### config.mk
export PLATFORM = asap7
export DESIGN_NAME = relu_serializer
export DESIGN_NICKNAME = d
export VERILOG_FILES = /design/src/rtl/relu_serializer.sv
export SDC_FILE = /design/constraint.sdc
export NUM_CORES = 1
export LEC_CHECK = 0
export BUFFER_PORTS_ARGS = -buffer_cell BUFx4_ASAP7_75t_R
export CORE_ASPECT_RATIO = 2
export CORE_MARGIN = 1.2
export CORE_UTILIZATION = 40
export CORNER = BC
export CTS_BUF_LIST = BUFx4_ASAP7_75t_R
export DETAILED_ROUTE_END_ITERATION = 12
export PLACE_DENSITY = 0.68
export SYNTH_ARGS = -nofsm -noshare
export SYNTH_HDL_FRONTEND = slang
export SYNTH_SLANG_ARGS = --single-unit
### constraint.sdc
# times in ps, capacitances in fF
create_clock -name clk -period 535 [get_ports clk]
set_input_delay 107 -clock clk [delete_from_list [all_inputs] [get_ports clk]]
set_output_delay 107 -clock clk [all_outputs]
set_load 2 [all_outputs]
### src/rtl/relu_serializer.sv
// Latches one layer's parallel results, applies optional ReLU and streams them one per cycle, with one pending frame.
// Latency: capture edge t -> element 0 in cycle t+1; no backpressure, a capture arriving with both buffers full is dropped (o_drop).
module relu_serializer #(
  parameter int unsigned DATA_WIDTH  = 24,
  parameter int unsigned NUM_NEURONS = 16,
  parameter bit          RELU_EN     = 1'b1
) (
  input  logic                              clk,
  input  logic                              rst,
  input  logic                              i_capture,
  input  logic [NUM_NEURONS*DATA_WIDTH-1:0] din,
  output logic [DATA_WIDTH-1:0]             dout,
  output logic                              o_valid,
  output logic                              o_first,
  output logic                              o_last,
  output logic                              o_drop,
  output logic                              busy
);

  localparam int unsigned IW = $clog2(NUM_NEURONS);
  localparam logic [IW-1:0] LAST_IDX = IW'(NUM_NEURONS - 1);
  localparam logic [IW-1:0] ONE_IDX  = IW'(1);

  typedef enum logic [1:0] {IDLE, STREAM, GAP} state_t;

  state_t                            state_q;
  logic [IW-1:0]                     idx_q;
  logic [NUM_NEURONS*DATA_WIDTH-1:0] act_q;
  logic [NUM_NEURONS*DATA_WIDTH-1:0] pend_q;
  logic                              pend_vld_q;
  logic [DATA_WIDTH-1:0]             dout_q;
  logic                              valid_q;
  logic                              first_q;
  logic                              last_q;
  logic                              drop_q;
  logic                              busy_q;

  function automatic logic [DATA_WIDTH-1:0] relu(input logic [DATA_WIDTH-1:0] v);
    relu = (RELU_EN && v[DATA_WIDTH-1]) ? '0 : v;
  endfunction

  // Element 0 is registered straight from din on the capture edge so it
  // appears one cycle after capture; the GAP state emits the idle slot the
  // consuming cell needs after its last input.
  always_ff @(posedge clk) begin
    if (!rst) begin
      state_q    <= IDLE;
      idx_q      <= '0;
      pend_vld_q <= 1'b0;
      dout_q     <= '0;
      valid_q    <= 1'b0;
      first_q    <= 1'b0;
      last_q     <= 1'b0;
      drop_q     <= 1'b0;
      busy_q     <= 1'b0;
    end else begin
      drop_q <= 1'b0;
      case (state_q)
        IDLE: begin
          dout_q  <= '0;
          valid_q <= 1'b0;
          first_q <= 1'b0;
          last_q  <= 1'b0;
          busy_q  <= i_capture;
          if (i_capture) begin
            act_q   <= din;
            dout_q  <= relu(din[DATA_WIDTH-1:0]);
            valid_q <= 1'b1;
            first_q <= 1'b1;
            idx_q   <= ONE_IDX;
            state_q <= STREAM;
          end
        end

        STREAM: begin
          dout_q  <= relu(act_q[int'(idx_q)*DATA_WIDTH +: DATA_WIDTH]);
          valid_q <= 1'b1;
          first_q <= (idx_q == '0);
          last_q  <= (idx_q == LAST_IDX);
          busy_q  <= 1'b1;
          if (idx_q == LAST_IDX) begin
            idx_q   <= '0;
            state_q <= GAP;
          end else begin
            idx_q <= idx_q + ONE_IDX;
          end
          if (i_capture) begin
            if (pend_vld_q) begin
              drop_q <= 1'b1;
            end else begin
              pend_q     <= din;
              pend_vld_q <= 1'b1;
            end
          end
        end

        GAP: begin
          dout_q  <= '0;
          valid_q <= 1'b0;
          first_q <= 1'b0;
          last_q  <= 1'b0;
          busy_q  <= 1'b1;
          idx_q   <= '0;
          // Pending is freed and may be refilled by a capture on this same edge.
          if (pend_vld_q) begin
            act_q      <= pend_q;
            pend_vld_q <= i_capture;
            if (i_capture) begin
              pend_q <= din;
            end
            state_q <= STREAM;
          end else if (i_capture) begin
            act_q   <= din;
            state_q <= STREAM;
          end else begin
            state_q <= IDLE;
          end
        end

        default: begin
          state_q <= IDLE;
          valid_q <= 1'b0;
          first_q <= 1'b0;
          last_q  <= 1'b0;
          busy_q  <= 1'b0;
        end
      endcase
    end
  end

  assign dout    = dout_q;
  assign o_valid = valid_q;
  assign o_first = first_q;
  assign o_last  = last_q;
  assign o_drop  = drop_q;
  assign busy    = busy_q;

endmodule

Word level (Yosys, flattened, before mapping)
Cells that the tools add are included.
{ "classes": {"n_eq_ne": 9, "n_shift": 1, "muxes": 28, "mul": 1, "add_sub_neg": 1, "n_reduce_logical": 13} }
{ "op_table": {"columns": ["cell", "count"], "rows": [
  ["$mux W384", 6],
  ["$pmux W384 S2", 2],
  ["$shiftx A384 B10 Y24", 1],
  ["$pmux W24 S3", 1],
  ["$mux W23", 3],
  ["$ne A2 B2 Y1 const B", 6],
  ["$pmux W4 S3", 1],
  ["$reduce_and A2 Y1", 5],
  ["$mux W4", 2],
  ["$pmux W1 S2", 4],
  ["$mul A4 B2 Y6 const B", 1],
  ["$mux W1", 6],
  ["$pmux W2 S3", 1],
  ["$reduce_and A6 Y1", 1],
  ["$add A4 B1 Y4 const B", 1],
  ["$eq A4 B4 Y1 const B", 1],
  ["$logic_not A4 Y1", 1],
  ["$mux W2", 2],
  ["$reduce_bool A2 Y1", 2],
  ["$reduce_and A3 Y1", 1],
  ["$reduce_bool A3 Y1", 1],
  ["$eq A2 B1 Y1 const B", 1],
  ["$eq A2 B2 Y1 const B", 1],
  ["$logic_not A2 Y1", 1],
  ["$reduce_or A2 Y1", 1]
]} }
{ "totals": {"input_bits": 387, "out_inout_bits": 29, "reg_bits": 804, "word_cells": 64} }

Longest topological paths before layout
Gate-level depths: netlist (run 1).
{ "depth": {"ltp_word": 4, "ltp_mapped": 10, "ltp_nobuf": 6} }

Least setup slack after synthesis (run 1)
No wires, ideal clock.
{ "synth_path": {"path_type": "input port to flip-flop", "start": "in i_capture", "end": "reg act_q[118]", "t_arrival_ps": 233.7, "setup_ps": 14.9, "required_ps": 520.1, "stages": 7, "path_slack_ps": 286.3, "path_buffers": 3, "path_cell_list": "BUFx2 > BUFx2 > BUFx2 > AND3x1 > INVx1 > OA211x2 > AOI21x1"} }
{ "synth_via": {"elab_chain_len": 3} }
{ "synth_rtl": {"columns": ["element", "line", "source"], "rows": [
  ["from (decl)", "10", "input logic i_capture,"],
  ["$mux W384 *", null, null],
  ["$mux W384", null, null],
  ["$pmux W384 S2 *", null, null],
  ["to (signal assigned)", "66", "act_q <= din;"],
  ["to (signal assigned)", "106", "act_q <= pend_q;"],
  ["to (signal assigned)", "113", "act_q <= din;"],
  ["to (decl)", "28", "logic [NUM_NEURONS*DATA_WIDTH-1:0] act_q;"]
]} }
Mark *: on every way between the ends. The rest lies on a longest branch, timed or not.
A chain may end at the register's enable or synchronous reset.

Worst setup path in the final report (run 1)
{ "layout_path": {"start": "reg state_q[1]", "end": "reg act_q[240]"} }
{ "layout_via": {"elab_chain_len": 3, "elab_cells_between_ends": 5, "cone_classes": "1 x eq/ne; 1 x mux; 3 x reduce/logical"} }
{ "layout_rtl": {"columns": ["element", "line", "source"], "rows": [
  ["from (decl)", "26", "state_t state_q;"],
  ["from (signal assigned)", "47", "state_q <= IDLE;"],
  ["from (signal assigned)", "71", "state_q <= STREAM;"],
  ["from (signal assigned)", "83", "state_q <= GAP;"],
  ["$eq A2 B2 Y1 / $logic_not A2 Y1 (equally long branches)", "58", "case (state_q)"],
  ["$reduce_bool A2 Y1 (no source line)", null, null],
  ["$reduce_and A2 Y1 (no source line)", null, null]
]} }
Parallel ways exist; a longest one is shown, timed or not.

==> impl_metrics.csv, run 1 <==
group,metric,value,unit
die,core-area,1350,µm²
clock_tree,clk_latency,93,ps
drt,detail_route.first_pass.iterations,4,
sta,hold_viol,0,
yosys,ys.warnings.count,1,
final_layout,fillerInstances,6808,
yosys,syn-instance-count,4254,
power,ir_drop,0.00287,V
clock_tree,postCtsSetupBuffers,0,
drt,post_drt_wl_per_cell,2.96,µm
global_route,grt_pass1_vias,34509,
global_route,track_usage,11.2,%
drt,drt_iter0_drc,898,
sta,fmax,2510,MHz
die,die_h,54.6,µm
setup_path,cp-start-kind,"register",
setup_path,r2r-start,"state_q[1]",
yosys,synth.area.top_cells,"DFFHQNx1, OA211x2, AO21x1",
setup_path,crit_required,611,ps
drt,via_per_inst,7.65,
final_layout,antenna-diode-count,0,
setup_path,end_kind,"register",
power,power_density,11400,nW/µm²
power,leakagePower,366,nW
final_layout,drive_above_1_share,29.9,%
final_layout,multi_input_area,260,µm²
setup_path,path_cells,"INVx2 -> AND3x1 -> OR2x2 -> AND2x6 -> BUFx3 -> OA211x2 -> AOI21x1",
setup_path,r2r-end,"act_q[240]",
sta,worst_pin_slew,309,ps
drt,num_vias,38789,
clock_tree,ctsResizeCount,0,
placement,port_buffers,414,
global_route,grt_overflow,0,
die,rows,192,
drt,ant_nets,0,
final_layout,final_nets,4885,
setup_path,rrSetupSlack,136,ps
hold_path,hold_depth,2,
global_route,grt_pass1_wl,21.5,mm
die,pin_count,416,
placement,hpwl,10.8,mm
clock_tree,cts.htree.levels,4,
die,start_util,40.4,%
clock_tree,cts-hold-fix-buffers,0,
drt,drcViolationCount,0,
placement,gp_congestion,0.557,
setup_path,cpPeakStageDelay,69,ps
clock_tree,path_clk_slew,16,ps
yosys,ys_seq_area_share,42.9,%
yosys,ys_seq_elements,803,
setup_path,crit_fanout,137,
hold_path,hp-class,"in2reg",
clock_tree,clockBufferDepth,3,
clock_tree,cts-root-buf,"BUFx4",
drt,wl,15.0,mm
placement,place_ws,147,ps
sta,finalCritPeriodShare,74.6,%
final_layout,seq_area,234,µm²
final_layout,syn2layout_area_growth,10.1,%
clock_tree,numCtsBuffers,132,
sta,fin_skew,7.67,ps
clock_tree,cts_tree,"done",
sta,tns,0,ps
die,die-area,1560,µm²
setup_path,worstPathArrival,475,ps
placement,placed_cells,4845,
sta,finalSetupViolCount,0,
setup_path,critPathKind,"reg2reg",
global_route,grt_max_degree,138,
sta,drv_slew,0,
yosys,synth_top_area_cell,"DFFHQNx1",
die,die-width,28.5,µm
sta,rsz0062_at_grt,"false",
clock_tree,cts_sinks,803,
hold_path,hp-start,"din[376]",
yosys,synth.top_cell.area_share,42.9,%
setup_path,r2r_cells,7,
hold_path,whs_endpoint,"pend_q[376]",
yosys,syn-cell-area,546,µm²
sta,setup_slack,136,ps
yosys,ys_types,30,
job,max-cap-violations,0,
sta,relSlewSlack,3.38,%
yosys,synth.avg_cell_area,0.128,µm²
final_layout,instances_no_fill,5073,
setup_path,slowest_stage,"DFFHQNx1",
sta,fin_crit,399,ps
yosys,synth_fp_nets,4641,
status,status,"finished clean",
-- area by class of cell --
type / instances / share of cell area, %
well taps: 481 / 2.33
clock buffers: 194 / 3.30
flip-flops and latches: 803 / 39.0
multi-input cells: 2642 / 43.3
clock inverters: 34 / 0.369
tie cells: 1 / 0.00728
inverters: 421 / 3.09
repair buffers: 497 / 8.61
-- flip-flops by register name (all words and copies together) (netlist names) --
| signal | cells |
|---|---|
| o_valid | 1 |
| pend_vld_q | 1 |
| o_first | 1 |
| state_q | 2 |
| idx_q | 4 |
| o_drop | 1 |
| pend_q | 384 |
| o_last | 1 |
| act_q | 384 |
| busy | 1 |
| dout | 23 |
-- worst max-delay path, delay by kind of cell (launching register included) --
kind,cells,cell delay [ps]
AO/OA/AOI/OAI,2,61
buffers and inverters,2,86
flip-flops,1,69
AND/OR/NAND/NOR,3,70
-- layout by cell type, fill, tap and decap left out, types with 31 or more instances in the layout --
master	Yosys	layout
OR2x2	70	70
INVx1	416	416
OAI21x1	48	48
BUFx4	0	607
BUFx6f	12	31
BUFx3	98	51
AND2x2	83	83
AOI22x1	47	47
NOR2x1	435	435
OA21x2	50	50
NAND2x1	85	84
AOI21x1	336	336
AND3x1	389	388
OA211x2	433	433
OR3x1	75	74
AO21x1	553	553
DFFHQNx1	803	802
-- metal layers --
metal	track usage, %	wire length (µm)	vias to the layer above
M1	-	-	15022
M2	23.3	5280	21295
M3	23.4	7470	2094
M4	3.28	1340	378
M5	4.57	899	0
M6	0	0	0
M7	0	0	-
-- worst max path at each step --
stage / to / slack (ps) / cells after the start / from
after floorplan: act_q[118] / 286 / 7 / i_capture
after global placement: act_q[301] / 145 / 7 / i_capture
after detailed placement: act_q[301] / 147 / 7 / i_capture
after CTS: dout[8] / 164 / 7 / idx_q[0]
after global routing: dout[8] / 143 / 7 / idx_q[0]
final: act_q[240] / 136 / 7 / state_q[1]
-- cells by family (layout without fill, tap and decap cells) --
family,after synthesis,count (layout),synth area share [%]
AO/OA/AOI/OAI,1495,1495,29.2
AND/OR/NAND/NOR,1146,1146,18.4
XOR/XNOR,1,1,0.0294
other,1,1,0.00801
flip-flops,803,803,42.9
buffers and inverters,808,1146,9.47
-- stage by stage --
stage / instance area, µm² / hold slack (ps) / power, W / utilization, %
global route: 601 / 19.4 / 0.00704 / 44.5
floorplan: 546 / 34.3 / 0.00486 / -
finish: 601 / 31.8 / 0.00686 / 44.5
CTS: 601 / 18.9 / 0.00687 / 44.5
detailed placement: 579 / 35.5 / 0.00517 / 42.9
global placement: 579 / 35.2 / 0.00515 / 42.9
-- cell usage after synthesis --
master,instances
TIELOx1,1
OR4x1,2
BUFx2,261
BUFx4f,3
NOR2x1,435
INVx2,3
NAND2x1,85
AO33x2,2
DFFHQNx1,803
OR5x1,1
AOI22x1,47
BUFx12f,13
AOI21x1,336
BUFx3,98
XNOR2x2,1
AND2x2,83
OAI21x1,48
BUFx6f,12
OA211x2,433
AND2x4,1
AND4x1,5
OR3x1,75
INVx1,416
AND3x1,389
AO32x1,2
OR2x2,70
OA21x2,50
AO21x1,553
INVx4,2
AO22x1,24
-- power by group --
group | switching, W | leakage (nW) | internal, W
sequential | 0.000421 | 122 | 0.00317
clock | 0.000867 | 16.1 | 0.000877
combinational | 0.000654 | 228 | 0.000865
Power figures use the tool's default switching activity.
==> run 2, diff against run 1 <==
- ABC_AREA: unset -> 1
- PLACE_DENSITY: 0.68 -> 0.67
- clock period: 535 -> 410 ps (I/O delays scaled with it)
==> run 2 against run 1 <==
Global-route usage decreased by 0.15 points. Wire length increased by 3.9%. Sequential power increased by 27%. Die area grew 6.7%. Power increased by 26%. Count of clock-buffer cells in the layout up 4. Via count up 7.7%.
==> impl_metrics.csv, run 2 <==
group,metric,value,unit
sta,hold_viol,0,
yosys,syn-instance-count,4349,
global_route,grt_pass1_wl,22.9,mm
sta,fin_crit,353,ps
power,leakagePower,382,nW
clock_tree,cts-hold-fix-buffers,356,
drt,via_per_inst,7.52,
setup_path,critPathMostFrequentCell,"NOR2x1",
sta,drv_slew,0,
power,power_density,12900,nW/µm²
yosys,syn-cell-area,585,µm²
final_layout,multi_input_area,310,µm²
setup_path,slowest_stage,"DFFHQNx3",
placement,gp_congestion,0.560,
drt,wl,15.6,mm
setup_path,path_cells,"BUFx6f -> AOI21x1 -> NOR2x1 -> NOR2x1 -> NOR2x1 -> BUFx3 -> NAND2x1 -> AOI21x1",
sta,finalCritPeriodShare,86.2,%
sta,fmax,2830,MHz
final_layout,layout_commonest_cell,"OAI21x1",
yosys,synth.avg_cell_area,0.134,µm²
hold_path,hp-class,"in2reg",
sta,worst_pin_slew,313,ps
sta,rsz0062_at_grt,"false",
yosys,ys.warnings.count,1,
yosys,synth_async_sr_flop_share,0,%
clock_tree,path_clk_slew,14,ps
yosys,synth_ff_type,"DFFHQNx1",
clock_tree,postCtsSetupBuffers,0,
sta,tns,0,ps
setup_path,cpPeakStageDelay,83,ps
die,die_h,56.5,µm
drt,num_vias,41770,
yosys,ys_types,23,
yosys,synth_fp_nets,4736,
global_route,track_usage,11.0,%
clock_tree,numCtsBuffers,132,
final_layout,drive_above_1_share,23.5,%
placement,port_buffers,414,
global_route,grt_pass1_vias,38094,
final_layout,seq_area,234,µm²
power,ir_drop,0.00480,V
drt,wl_m3,8.05,mm
final_layout,fillerInstances,7173,
sta,finalSetupViolCount,0,
sta,fin_skew,8.20,ps
setup_path,crit_fanout,64,
sta,relSlewSlack,2.11,%
setup_path,cp-start-kind,"register",
die,pin_count,416,
clock_tree,cts.htree.levels,4,
drt,m4_length,1.16,mm
die,start_util,40.4,%
clock_tree,cts-root-buf,"BUFx4",
drt,drt_iter0_drc,838,
drt,post_drt_wl_per_cell,2.80,µm
placement,hpwl,11.4,mm
die,die-width,29.4,µm
placement,placed_area,620,µm²
yosys,ys_top_cells_by_count,"OAI21x1, DFFHQNx1, AO21x1",
clock_tree,clk_latency,95,ps
clock_tree,cts_sinks,803,
final_layout,antenna-diode-count,0,
final_layout,final_nets,5349,
clock_tree,ctsResizeCount,0,
drt,detail_route.first_pass.iterations,4,
yosys,synth.area.top_cells,"DFFHQNx1, OAI21x1, AO21x1",
yosys,synth_top_area_cell,"DFFHQNx1",
global_route,grt_max_degree,122,
yosys,synth.top_cell.area_share,40.1,%
yosys,synth_most_common_cell,"OAI21x1",
yosys,ys_seq_area_share,40.1,%
clock_tree,cts_tree,"done",
final_layout,stdcell_area,670,µm²
die,rows,199,
drt,m2Wirelength,5.68,mm
job,max-cap-violations,0,
status,status,"finished clean",
clock_tree,clockBufferDepth,3,
final_layout,final_cell_mix,"OAI21x1, DFFHQNx1, AO21x1, BUFx4, AOI21x1",
die,die-area,1660,µm²
final_layout,syn2layout_area_growth,14.6,%
die,core-area,1450,µm²
setup_path,crit_required,498,ps
setup_path,critPathKind,"reg2reg",
drt,ant_nets,0,
drt,drcViolationCount,0,
setup_path,worstPathArrival,441,ps
global_route,grt_overflow,0,
yosys,ys_seq_elements,803,
setup_path,end_kind,"register",
[run 2: final cells by class]
class                      instances  share of cell area (%)
timing repair buffer             895                    12.2
tap                              498                    2.17
multi-input combinational       2964                    46.3
clock buffer                     198                    3.02
inverter                         165                    1.08
clock inverter                    29                   0.289
sequential                       803                    34.9
tie                                1                 0.00653
[run 2: final timing paths]
kind,startpoint,endpoint,slack [ps],cells past startpoint
hold reg to reg,pend_q[6],pend_q[6],34,1
setup reg to reg,idx_q[0],dout[3],57,8
hold / removal,din[210],pend_q[210],12,3
setup / recovery,idx_q[0],dout[3],57,8
[run 2: layer usage]
| metal | up-vias | global-route usage [%] |
|---|---|---|
| M6 | 0 | 0 |
| M3 | 2022 | 23.3 |
| M4 | 363 | 2.35 |
| M2 | 23172 | 24.2 |
| M1 | 16209 | - |
| M7 | - | 0 |
| M5 | 4 | 3.72 |
[run 2: report_power, final]
| part | switching [W] | internal (W) |
|---|---|---|
| Sequential | 0.000490 | 0.00406 |
| Clock | 0.00114 | 0.00116 |
| Combinational | 0.000940 | 0.000838 |
[run 2: cell families after synthesis]
group | after synthesis | share of synthesized area (%)
compound gates | 2291 | 43.0
other cells | 1 | 0.00748
buf+inv | 581 | 6.84
simple gates | 673 | 10.1
flops | 803 | 40.1
[run 2: metrics by stage]
step / power, W / hold WS, ps / worst slack, ps / instances / util, %
floorplan: 0.00596 / 33.1 / 147 / 4349 / -
global placement: 0.00631 / 33.8 / 85.6 / 4955 / 42.9
detailed placement: 0.00634 / 34.1 / 82.6 / 4955 / 42.9
CTS: 0.00865 / 0.0773 / 88.5 / 5538 / 46.2
global route: 0.00888 / 0.0860 / 46.1 / 5553 / 46.3
finish: 0.00863 / 11.7 / 56.6 / 5553 / 46.3
[run 2: critical path: cells and delay by family (launching register included)]
family,cells,cell delay [ps]
compound gates,2,53
buf+inv,2,61
flops,1,83
simple gates,4,62
==> run 3, diff against run 2 <==
- clock period: 410 -> 455 ps (I/O delays scaled with it)
==> run 3 against run 2 <==
Clock skew decreased by 0.68 ps. Wire length shrank 0.83%. Setup slack got worse by 65 ps. Register-to-register slack worse by 65 ps. Largest cell class unchanged. The run now ends with max-slew violations, negative setup slack unresolved.
==> impl_metrics.csv, run 3 (synthesized netlist as in run 2, its figures left out) <==
group,metric,value,unit
status,status,"complete, but fails checks",
status,violations,"max-slew violations, negative setup slack",
power,p_sw,0.00227,W
global_route,grt_max_degree,132,
drt,detail_route.first_pass.iterations,4,
drt,via_per_inst,7.72,
final_layout,layout_commonest_cell,"OAI21x1",
global_route,grt_overflow,0,
die,die_h,56.5,µm
clock_tree,path_clk_slew,14,ps
drt,wl_m3,7.55,mm
setup_path,slowest_stage,"DFFHQNx1",
global_route,grt_pass1_wl,22.4,mm
die,start_util,40.4,%
sta,rsz0062_at_grt,"false",
die,pin_count,416,
clock_tree,clk_latency,94,ps
sta,finalSetupViolCount,5,
final_layout,stdcell_area,642,µm²
drt,num_vias,39926,
placement,placed_area,620,µm²
placement,hpwl,11.5,mm
sta,setup_slack,-8.68,ps
placement,gp_congestion,0.584,
final_layout,drive_above_1_share,17.2,%
sta,fmax,2160,MHz
drt,drt_iter0_drc,604,
power,leakagePower,365,nW
die,die-width,29.4,µm
sta,relSlewSlack,-53.2,%
die,die-area,1660,µm²
power,ir_drop,0.00471,V
global_route,track_usage,10.9,%
global_route,grt_pass1_vias,35951,
sta,fin_crit,464,ps
setup_path,crit_fanout,121,
sta,drv_slew,163,
power,p_int,0.00539,W
placement,port_buffers,414,
power,power_density,11900,nW/µm²
setup_path,worstPathArrival,550,ps
placement,place_ws,92.5,ps
clock_tree,cts_tree,"done",
setup_path,cpPeakStageDelay,48,ps
sta,hold_viol,0,
clock_tree,ctsResizeCount,0,
final_layout,utilization,44.4,%
drt,post_drt_wl_per_cell,2.99,µm
clock_tree,postCtsSetupBuffers,0,
sta,finalCritPeriodShare,102,%
final_layout,final_nets,4978,
clock_tree,clockBufferDepth,3,
power,p_clk_share,26.5,%
drt,drcViolationCount,0,
setup_path,critPathKind,"reg2reg",
setup_path,crit_required,541,ps
drt,m4_length,1.25,mm
power,p_comb_share,19.9,%
setup_path,critPathMostFrequentCell,"BUFx6f",
sta,worst_pin_slew,490,ps
setup_path,cp-start-kind,"register",
power,p_sw_share,29.6,%
clock_tree,numCtsBuffers,134,
final_layout,final_cell_mix,"OAI21x1, DFFHQNx1, AO21x1, BUFx4, AOI21x1",
clock_tree,cts-root-buf,"BUFx4",
drt,m2Wirelength,5.61,mm
hold_path,hp-class,"in2reg",
die,core-area,1450,µm²
drt,ant_nets,0,
drt,wl,15.4,mm
power,power_frac_seq,53.6,%
sta,fin_skew,7.52,ps
final_layout,antenna-diode-count,0,
clock_tree,cts.htree.levels,4,
setup_path,end_kind,"register",
final_layout,syn2layout_area_growth,9.88,%
job,max-cap-violations,0,
die,rows,199,
clock_tree,cts_sinks,803,
setup_path,path_cells,"INVx1 -> NAND2x1 -> NOR2x2 -> BUFx6f -> BUFx6f -> AOI21x1 -> AOI211x1 -> AO21x1",
clock_tree,cts-hold-fix-buffers,0,
run 3: changes by cell type in the layout (fill, tap and decap cells not counted):
cell | before | now
BUFx2 | 369 | 0
BUFx3 | 76 | 69
INVx2 | 18 | 11
BUFx4 | 610 | 607
BUFx6f | 34 | 37
INVx3 | 6 | 3
INVx4 | 6 | 8
run 3: path summary, 6_finish.rpt:
check	startpoint	endpoint	slack, ps	cells after the start
worst min register to register	pend_q[21]	pend_q[21]	34	1
worst max register to register	state_q[1]	act_q[222]	-9	8
worst min-delay path	din[347]	pend_q[347]	17	3
worst max-delay path	state_q[1]	act_q[222]	-9	8
run 3: routing by layer:
layer / global-route usage [%] / vias to the layer above / part of all wire [%]
M3: 21.9 / 1807 / 49
M2: 23.6 / 22287 / 36
M6: 0 / 0 / 0
M1: - / 15454 / -
M4: 3.07 / 376 / 8.1
M5: 5.00 / 2 / 6.7
M7: 0 / - / 0
run 3: cell type report:
cell class                      instances  area (µm²)
Clock buffer                          195        19.9
Clock inverter                         21        1.49
Fill cell                            7175         805
Inverter                              165        7.25
Multi-Input combinational cell       2964         310
Sequential cell                       803         234
Tap cell                              498        14.5
Tie cell                                1      0.0437
Timing Repair Buffer                  522        54.5
run 3: power by group through the flow:
stage	logic, W	clock network, W	registers (W)
finish	0.00152	0.00203	0.00410
global route	0.00159	0.00215	0.00414
CTS	0.00152	0.00206	0.00411
detailed placement	0.00152	0	0.00419
global placement	0.00150	0	0.00418
floorplan	0.00124	0	0.00414
run 3: through the flow:
| step | setup TNS [ps] | hold WS (ps) | std cells | total power (W) |
|---|---|---|---|---|
| final | -38.7 | 16.6 | 5169 | 0.00766 |
| after global routing | 0 | 4.47 | 5169 | 0.00788 |
| after CTS | 0 | 2.73 | 5167 | 0.00769 |
| after detailed placement | 0 | 34.1 | 4951 | 0.00571 |
| after global placement | 0 | 33.8 | 4951 | 0.00569 |
| after floorplan | 0 | 33.1 | 4349 | 0.00537 |
run 3: critical path: cells and delay by family, from the launching register on:
kind | cells | cell delay [ps]
AOI/OAI and AO/OA | 3 | 88
buffers and inverters | 3 | 92
DFF | 1 | 48
and+or+nand+nor | 2 | 58
